File: src/rtl/light_dance_pkg.sv
`default_nettype none
// ============================================================================
// Module   : light_dance_pkg
// Brief    : Shared state encoding and defaults for the light-dance LFSR.
// Revision : 1.0
// ============================================================================
package light_dance_pkg;

  typedef enum logic [1:0] {
    ST_IDLE = 2'd0,
    ST_RUN  = 2'd1,
    ST_DONE = 2'd2
  } state_t;

  localparam logic [7:0] c_POLY_DEFAULT  = 8'h33;
  localparam int         c_CNT_W_DEFAULT = 16;

endpackage
`default_nettype wire

File: src/rtl/light_dance_lfsr_step.sv
`default_nettype none
// ============================================================================
// Module   : lfsr_step
// Brief    : One combinational Galois LFSR shift; serial input enters the MSB.
// Revision : 1.0
// ============================================================================
module lfsr_step
  import light_dance_pkg::*;
#(
  parameter int               WIDTH = 8,
  parameter logic [WIDTH-1:0] POLY  = WIDTH'(c_POLY_DEFAULT)
) (
  input  logic [WIDTH-1:0] q,
  input  logic             din,
  output logic [WIDTH-1:0] next
);

  for (genvar i = 0; i < WIDTH - 1; i++) begin : g_tap
    assign next[i] = POLY[i] ? (q[i+1] ^ q[0]) : q[i+1];
  end

  assign next[WIDTH-1] = din ^ q[0];

endmodule
`default_nettype wire

File: src/rtl/light_dance_lfsr.sv
`default_nettype none
// ============================================================================
// Module   : light_dance_lfsr
// Brief    : Parametrised Galois LFSR with counted burst mode and handshake.
//            Optional seed-match pulse on `wrap` when LIGHT_DANCE_WRAP_EN is set.
// Revision : 1.0
// ============================================================================
module light_dance_lfsr
  import light_dance_pkg::*;
#(
  parameter int               WIDTH = 8,
  parameter logic [WIDTH-1:0] POLY  = WIDTH'(c_POLY_DEFAULT),
  parameter int               CNT_W = c_CNT_W_DEFAULT
) (
  input  logic             clk,
  input  logic             arst,
  input  logic             din,
  input  logic             load,
  input  logic [WIDTH-1:0] pdata,
  input  logic             shift_en,
  input  logic             start,
  input  logic [CNT_W-1:0] steps,
  output logic             busy,
  output logic             done,
  output logic [CNT_W-1:0] remaining,
  output logic [WIDTH-1:0] qdata
`ifdef LIGHT_DANCE_WRAP_EN
  ,
  output logic             wrap
`endif
);

  state_t           r_state;
  state_t           w_state_nxt;
  logic [WIDTH-1:0] r_q;
  logic [WIDTH-1:0] w_step;
  logic [WIDTH-1:0] w_q_nxt;
  logic [CNT_W-1:0] r_rem;
  logic [CNT_W-1:0] w_rem_nxt;
  logic             w_shift;

  lfsr_step #(
    .WIDTH (WIDTH),
    .POLY  (POLY)
  ) u_step (
    .q    (r_q),
    .din  (din),
    .next (w_step)
  );

  always_ff @(posedge clk) begin
    if (arst) begin
      r_state <= ST_IDLE;
      r_q     <= '0;
      r_rem   <= '0;
    end else begin
      r_state <= w_state_nxt;
      r_q     <= w_q_nxt;
      r_rem   <= w_rem_nxt;
    end
  end

  // Priority: load > RUN shift > start acceptance > shift_en > hold.
  always_comb begin
    w_state_nxt = r_state;
    w_rem_nxt   = r_rem;
    w_shift     = 1'b0;
    if (load) begin
      w_state_nxt = ST_IDLE;
      w_rem_nxt   = '0;
    end else if (r_state == ST_RUN) begin
      w_shift     = 1'b1;
      w_rem_nxt   = r_rem - CNT_W'(1);
      w_state_nxt = (r_rem == CNT_W'(1)) ? ST_DONE : ST_RUN;
    end else if (start) begin
      w_rem_nxt   = steps;
      w_state_nxt = (steps == '0) ? ST_DONE : ST_RUN;
    end else begin
      w_state_nxt = ST_IDLE;
      w_shift     = shift_en;
    end
    w_q_nxt = load ? pdata : (w_shift ? w_step : r_q);
  end

  always_comb begin
    busy      = (r_state == ST_RUN);
    done      = (r_state == ST_DONE);
    remaining = r_rem;
    qdata     = r_q;
  end

`ifdef LIGHT_DANCE_WRAP_EN
  logic [WIDTH-1:0] r_seed;
  logic             r_wrap;

  always_ff @(posedge clk) begin
    if (arst) begin
      r_seed <= '0;
      r_wrap <= 1'b0;
    end else begin
      if (load) begin
        r_seed <= pdata;
      end
      r_wrap <= w_shift && (w_q_nxt == r_seed);
    end
  end

  assign wrap = r_wrap;
`endif

endmodule
`default_nettype wire

File: config.mk
export PLATFORM = ihp-sg13g2
export DESIGN_NAME = light_dance_lfsr
export DESIGN_NICKNAME = d
export VERILOG_FILES = /design/src/rtl/light_dance_pkg.sv /design/src/rtl/light_dance_lfsr_step.sv /design/src/rtl/light_dance_lfsr.sv
export SDC_FILE = /design/constraint.sdc
export NUM_CORES = 1
export LEC_CHECK = 0
export ABC_CLOCK_PERIOD_IN_PS = 3000
export BUFFER_PORTS_ARGS = -buffer_cell sg13g2_buf_2
export CAP_MARGIN = 20
export CORE_MARGIN = 25
export CORE_UTILIZATION = 55
export CTS_BUF_LIST = sg13g2_buf_4 sg13g2_buf_8 sg13g2_buf_16
export CTS_CLUSTER_DIAMETER = 40
export DETAILED_ROUTE_END_ITERATION = 7
export PLACE_DENSITY_LB_ADDON = 0.05
export SLEW_MARGIN = 20
export SYNTH_ARGS = -nofsm -noshare
export SYNTH_HDL_FRONTEND = slang
export SYNTH_HIERARCHICAL = 1
export SYNTH_SLANG_ARGS = --single-unit
File: constraint.sdc
create_clock -name clk -period 3 [get_ports clk]
set_clock_uncertainty 0.1 [all_clocks]
set_input_delay 0.3 -clock clk [delete_from_list [all_inputs] [get_ports clk]]
set_output_delay 0.3 -clock clk [all_outputs]
set_load 0.02 [all_outputs]
==> out/metrics.csv, run 1 <==
metric,value,unit
numCtsBuffers,5,
cp_max_fo,8,
max_freq,741,MHz
design_area,3600,um^2
synth-main-ff-cell,dfrbpq_1,
synthXorXnorAreaFrac,0.0252,
nets,306,
cp.depth,7,
status,"finished, final reports clean",
start_util,0.592,
root_buffer,buf_4,
utilization,0.740,
synth_compound_area_frac,0.176,
ys_seq_area_frac,0.442,
synth-simple-area-share,0.300,
setup_violations,0,
ys_warn_count,4,
start_kind,flip-flop,
route.vias.total,1553,
fin_tns_setup,0,ns
r2r_cells,7,
path_delay_family,simple AND/OR/NAND/NOR gates,
dpl-instance-area,3520,um^2
max_stage_delay,0.18,ns
synth_area_leaders,"dfrbpq_1 (44%), a21oi_1 (10%), nor2_1 (7.6%)",
avgSynthCellArea,15.1,um^2
grt_usage,0.0592,
crit_required,2.97,ns
htree_levels,2,
gp_congestion,0.500,
grt_antenna_before_repair,0,
clock-sinks,26,
register_area,1270,um^2
grt_max_degree,9,
die_h,122,um
ctsResizeCount,0,
final_common_cell,buf_2,
ioPinCount,56,
drv_fanout,0,
detailed_place_hpwl,5340,um
ir_drop,2.29,mV
wl_per_cell,23.3,um
dr.pass1.iters,5,
hold_depth,3,
grt_pass1_wl,10100,um
cts_tree,done,
core_area,4870,um^2
taps,0,
die_area,15000,um^2
syn_inst,191,
p_leak,95.4,nW
multi_input_area,1440,um^2
clk_latency,0.20,ns
first_global_vias,1602,
synthDistinctLibCells,29,
cts_setup_buffers,0,
synth.ff_latch_count,26,
ant_nets,0,
synth_area_leader_cell,dfrbpq_1,
crit_arrival,1.32,ns
drive_gt1_frac,0.250,
overflow,0,
muxShareOfSynthArea,0,
drt-initial-drc-count,126,
synth_comb_area_leader,simple AND/OR/NAND/NOR gates,
dieWidth,122,um
final_max_slew_viol_count,0,
cp_cell_sequence,nand2b_2 -> inv_2 -> buf_1 -> nand3_1 -> nor4_2 -> nor3_1 -> nor4_2,
cellPowerDensity,210,nW/um^2
numPortBuffers,55,
critical_path_class,reg2reg,
holdBufCountCts,0,
preCtsSetupSlack,1.66,ns
worst_path_max_delay_cell,dfrbpq_1,
fillers,245,
fin_crit_sh,0.450,
diodes,0,
final_cell_mix,"buf_2 (55), a21oi_1 (33), nor2_1 (30)",
setup_slack,1.65,ns
critPathMostFrequentCell,nor4_2,
drc,0,
maxCapViolCount,0,
max_slew_margin,0.867,
hold_violations,0,
hold_path_class,in2reg,
syn_area,2880,um^2
path_clk_slew,0.05,ns
synth_top_area_frac,0.442,
critPathBufInv,2,
syn2layout_area_growth,25.0,%
rows,18,
worstMarginPinSlew,0.333,ns
ctsLongestPathBuffers,2,
period_minus_slack,1.35,ns
cp-end-kind,flip-flop,
vias_per_cell,5.63,
rsz0062_at_grt,false,
routed_wirelength,6430,um
-- report_power, final --
| part | total [W] | switching, W | internal, W |
|---|---|---|---|
| clock | 0.000141 | 0.0000776 | 0.0000638 |
| combinational | 0.000113 | 0.0000645 | 0.0000488 |
| sequential | 0.000501 | 0.0000126 | 0.000488 |
| total | 0.000755 | 0.000155 | 0.000601 |
-- final cells by class --
| class | instances | share of cell area |
|---|---|---|
| clock buffers | 5 | 0.0201 |
| flip-flops and latches | 26 | 0.353 |
| tie cells | 26 | 0.0524 |
| clock inverters | 2 | 0.00302 |
| multi-input cells | 145 | 0.401 |
| inverters | 6 | 0.00957 |
| repair buffers | 66 | 0.161 |
-- tightest hold or removal path, delay by kind of cell --
family                 cells  cell delay, ns
AOI/OAI and AO/OA          1            0.05
buffers and inverters      1            0.06
and+or+nand+nor            1            0.03
-- logic make-up after synthesis --
logic type | after synthesis
AO/OA/AOI/OAI | 52
flip-flops | 26
AND/OR/NAND/NOR | 88
buffers and inverters | 19
other | 1
XOR/XNOR | 5
-- registers in the layout, summed over array words and instances (netlist names) --
name,flops
r_state,2
qdata,8
remaining,16
-- metal layers --
layer,track usage,vias up,routed length (um)
Metal4,0,0,113
Metal2,0.138,679,3250
Metal1,-,844,-
Metal3,0.102,30,3070
Metal5,0,-,0
-- cells in the mapped netlist (2+ instances only) --
master and count:
dfrbpq_1 26, nor4_2 5, nor3_1 5, a21oi_1 33, and2_1 5, o21ai_1 5, nand3_1 5, nor2_1 30
nand2_1 6, xor2_1 5, nor4_1 8, inv_1 5, nor2b_1 12, a21o_1 2, a221oi_1 2, or3_1 3
or4_1 3, nand3b_1 2, a22oi_1 10, buf_1 8, buf_2 3
-- through the flow --
step                      power [W]  hold slack (ns)  cells
final                      0.000755            0.187    276
after global routing       0.000783            0.179    276
after global placement     0.000618            0.207    269
after CTS                  0.000758            0.185    276
after detailed placement   0.000620            0.210    269
after floorplan            0.000579            0.249    216
-- path summary, 6_finish.rpt --
path	slack (ns)	start	end
setup / recovery	1.65	r_state[1]	remaining[11]
hold / removal	0.19	steps[14]	remaining[14]
setup reg to reg	1.65	r_state[1]	remaining[11]
hold reg to reg	0.22	qdata[4]	qdata[4]
(Power assumes the default switching activity.)
==> inputs of run 2 (changes only) <==
ABC_CLOCK_PERIOD_IN_PS = 1340   (was 3000)
CORE_ASPECT_RATIO = 0.7   (was default)
CORE_UTILIZATION = 52   (was 55)
clock period = 1.34 ns   (was 3 ns; I/O delays follow)
==> out/metrics.csv, run 2 (synthesized netlist as in run 1, its figures left out) <==
metric,value,unit,change
drv_fanout,0,,unchanged
grt_max_degree,9,,unchanged
register_area,1280,um^2,was 1270 um^2
clock-sinks,26,,unchanged
multi_input_area,1450,um^2,was 1440 um^2
r2r_cells,6,,was 7
routed_wirelength,6540,um,was 6430 um
regToRegEndpoint,remaining[11],,unchanged
start_kind,flip-flop,,unchanged
ir_drop,3.54,mV,was 2.29 mV
p_leak,117,nW,was 95.4 nW
period_minus_slack,1.27,ns,was 1.35 ns
rows,16,,was 18
taps,0,,unchanged
min_from,steps[14],,unchanged
dieWidth,139,um,was 122 um
diodes,0,,unchanged
cellPowerDensity,462,nW/um^2,was 210 nW/um^2
crit_arrival,1.24,ns,was 1.32 ns
gp_congestion,0.517,,was 0.500
wl_metal4,79,um,was 113 um
drt-initial-drc-count,107,,was 126
cp_cell_sequence,nor4_2 -> nand3_1 -> buf_2 -> nor4_2 -> nor3_1 -> nor4_2,,was nand2b_2 -> inv_2 -> buf_1 -> nand3_1 -> nor4_2 -> nor3_1 -> nor4_2
start_util,0.540,,was 0.592
htree_levels,2,,unchanged
status,"finished, final reports clean",,unchanged
critical_path_class,reg2reg,,unchanged
hold_depth,3,,unchanged
numPortBuffers,55,,unchanged
ctsLongestPathBuffers,2,,unchanged
ant_nets,0,,unchanged
dr.max_layer_used,Metal4,,unchanged
path_clk_slew,0.05,ns,about the same
cp-end-kind,flip-flop,,unchanged
preCtsSetupSlack,0.0804,ns,was 1.66 ns
max_slew_margin,0.857,,was 0.867
grt_antenna_before_repair,0,,unchanged
setup_slack,0.0668,ns,was 1.65 ns
cp_max_fo,6,,was 8
fillers,303,,was 245
holdBufCountCts,0,,unchanged
cts_tree,done,,unchanged
setup_violations,0,,unchanged
hold_violations,0,,unchanged
vias_per_cell,5.51,,was 5.63
max_stage_delay,0.24,ns,was 0.18 ns
final_max_slew_viol_count,0,,unchanged
wl_metal2,3260,um,was 3250 um
grt_pass1_wl,10400,um,was 10100 um
largest_reg_flops,16,,unchanged
whs_endpoint,remaining[14],,unchanged
final_cell_mix,"buf_2 (57), a21oi_1 (33), nor2_1 (30)",,"was buf_2 (55), a21oi_1 (33), nor2_1 (30)"
fin_tns_setup,0,ns,unchanged
overflow,0,,unchanged
numCtsBuffers,5,,unchanged
die_h,112,um,was 122 um
route.vias.total,1555,,was 1553
design_area,3660,um^2,was 3600 um^2
wl_per_cell,23.2,um,was 23.3 um
hold_path_class,in2reg,,unchanged
core_area,5340,um^2,was 4870 um^2
dpl-instance-area,3550,um^2,was 3520 um^2
utilization,0.685,,was 0.740
detailed_place_hpwl,5540,um,was 5340 um
grt_usage,0.0586,,was 0.0592
die_area,15600,um^2,was 15000 um^2
timing.rr.start,remaining[0],,was r_state[1]
critPathMostFrequentCell,nor4_2,,unchanged
fin_crit_sh,0.950,,was 0.450
clk_latency,0.20,ns,about the same
first_global_vias,1657,,was 1602
root_buffer,buf_4,,unchanged
r2r_setup_slack,0.07,ns,was 1.65 ns
worst_path_max_delay_cell,nor4_2,,was dfrbpq_1
syn2layout_area_growth,26.9,%,was 25.0%
drc,0,,unchanged
metal3_length,3200,um,was 3070 um
dr.pass1.iters,4,,was 5
crit_required,1.30,ns,was 2.97 ns
maxCapViolCount,0,,unchanged
ioPinCount,56,,unchanged
drive_gt1_frac,0.262,,was 0.250
max_freq,785,MHz,was 741 MHz
nets,312,,was 306
final_common_cell,buf_2,,unchanged
worstMarginPinSlew,0.359,ns,was 0.333 ns
-- run 2: layout make-up --
class / count / share of cell area
clock buffers: 5 / 0.0198
clock inverters: 2 / 0.00297
inverters: 6 / 0.00942
multi-input cells: 145 / 0.397
flip-flops and latches: 26 / 0.349
tie cells: 26 / 0.0516
repair buffers: 72 / 0.171
-- run 2: where the power goes --
part | switching, W | total (W) | internal [W]
clock | 0.000164 | 0.000307 | 0.000142
combinational | 0.000149 | 0.000263 | 0.000114
sequential | 0.0000267 | 0.00112 | 0.00109
total | 0.000341 | 0.00169 | 0.00135
-- run 2: worst max-delay path by stage --
stage | cells past startpoint | start | slack, ns | endpoint
2_1_floorplan | 5 | remaining[9] | 0.18 | remaining[15]
3_3_place_gp | 5 | remaining[9] | 0.08 | remaining[15]
3_5_place_dp | 5 | remaining[0] | 0.08 | remaining[11]
4_1_cts | 5 | remaining[0] | 0.07 | remaining[11]
5_1_grt | 6 | remaining[0] | -0.005 | remaining[11]
6_report | 6 | remaining[0] | 0.07 | remaining[11]
-- run 2: stage by stage --
step / cells / total power, W / hold WS, ns
2_1_floorplan: 216 / 0.00130 / 0.140
3_3_place_gp: 273 / 0.00139 / 0.203
3_5_place_dp: 273 / 0.00139 / 0.204
4_1_cts: 280 / 0.00169 / 0.0159
5_1_grt: 282 / 0.00176 / 0.0308
6_report: 282 / 0.00169 / 0.0268
-- run 2: routing by layer --
metal / GRT usage / vias up
Metal4: 0 / 0
Metal3: 0.102 / 22
Metal2: 0.137 / 680
Metal1: - / 853
Metal5: 0 / -
-- run 2: repair_timing --
action	4_1_cts	5_1_grt
setup endpoints to repair	0	8
setup buffers	0	2
resized for setup	0	3
-- run 2: critical path, delay by kind of cell, from the launching register on --
family | cells | cell delay, ns
DFF | 1 | 0.23
buffers and inverters | 1 | 0.11
and+or+nand+nor | 5 | 0.69
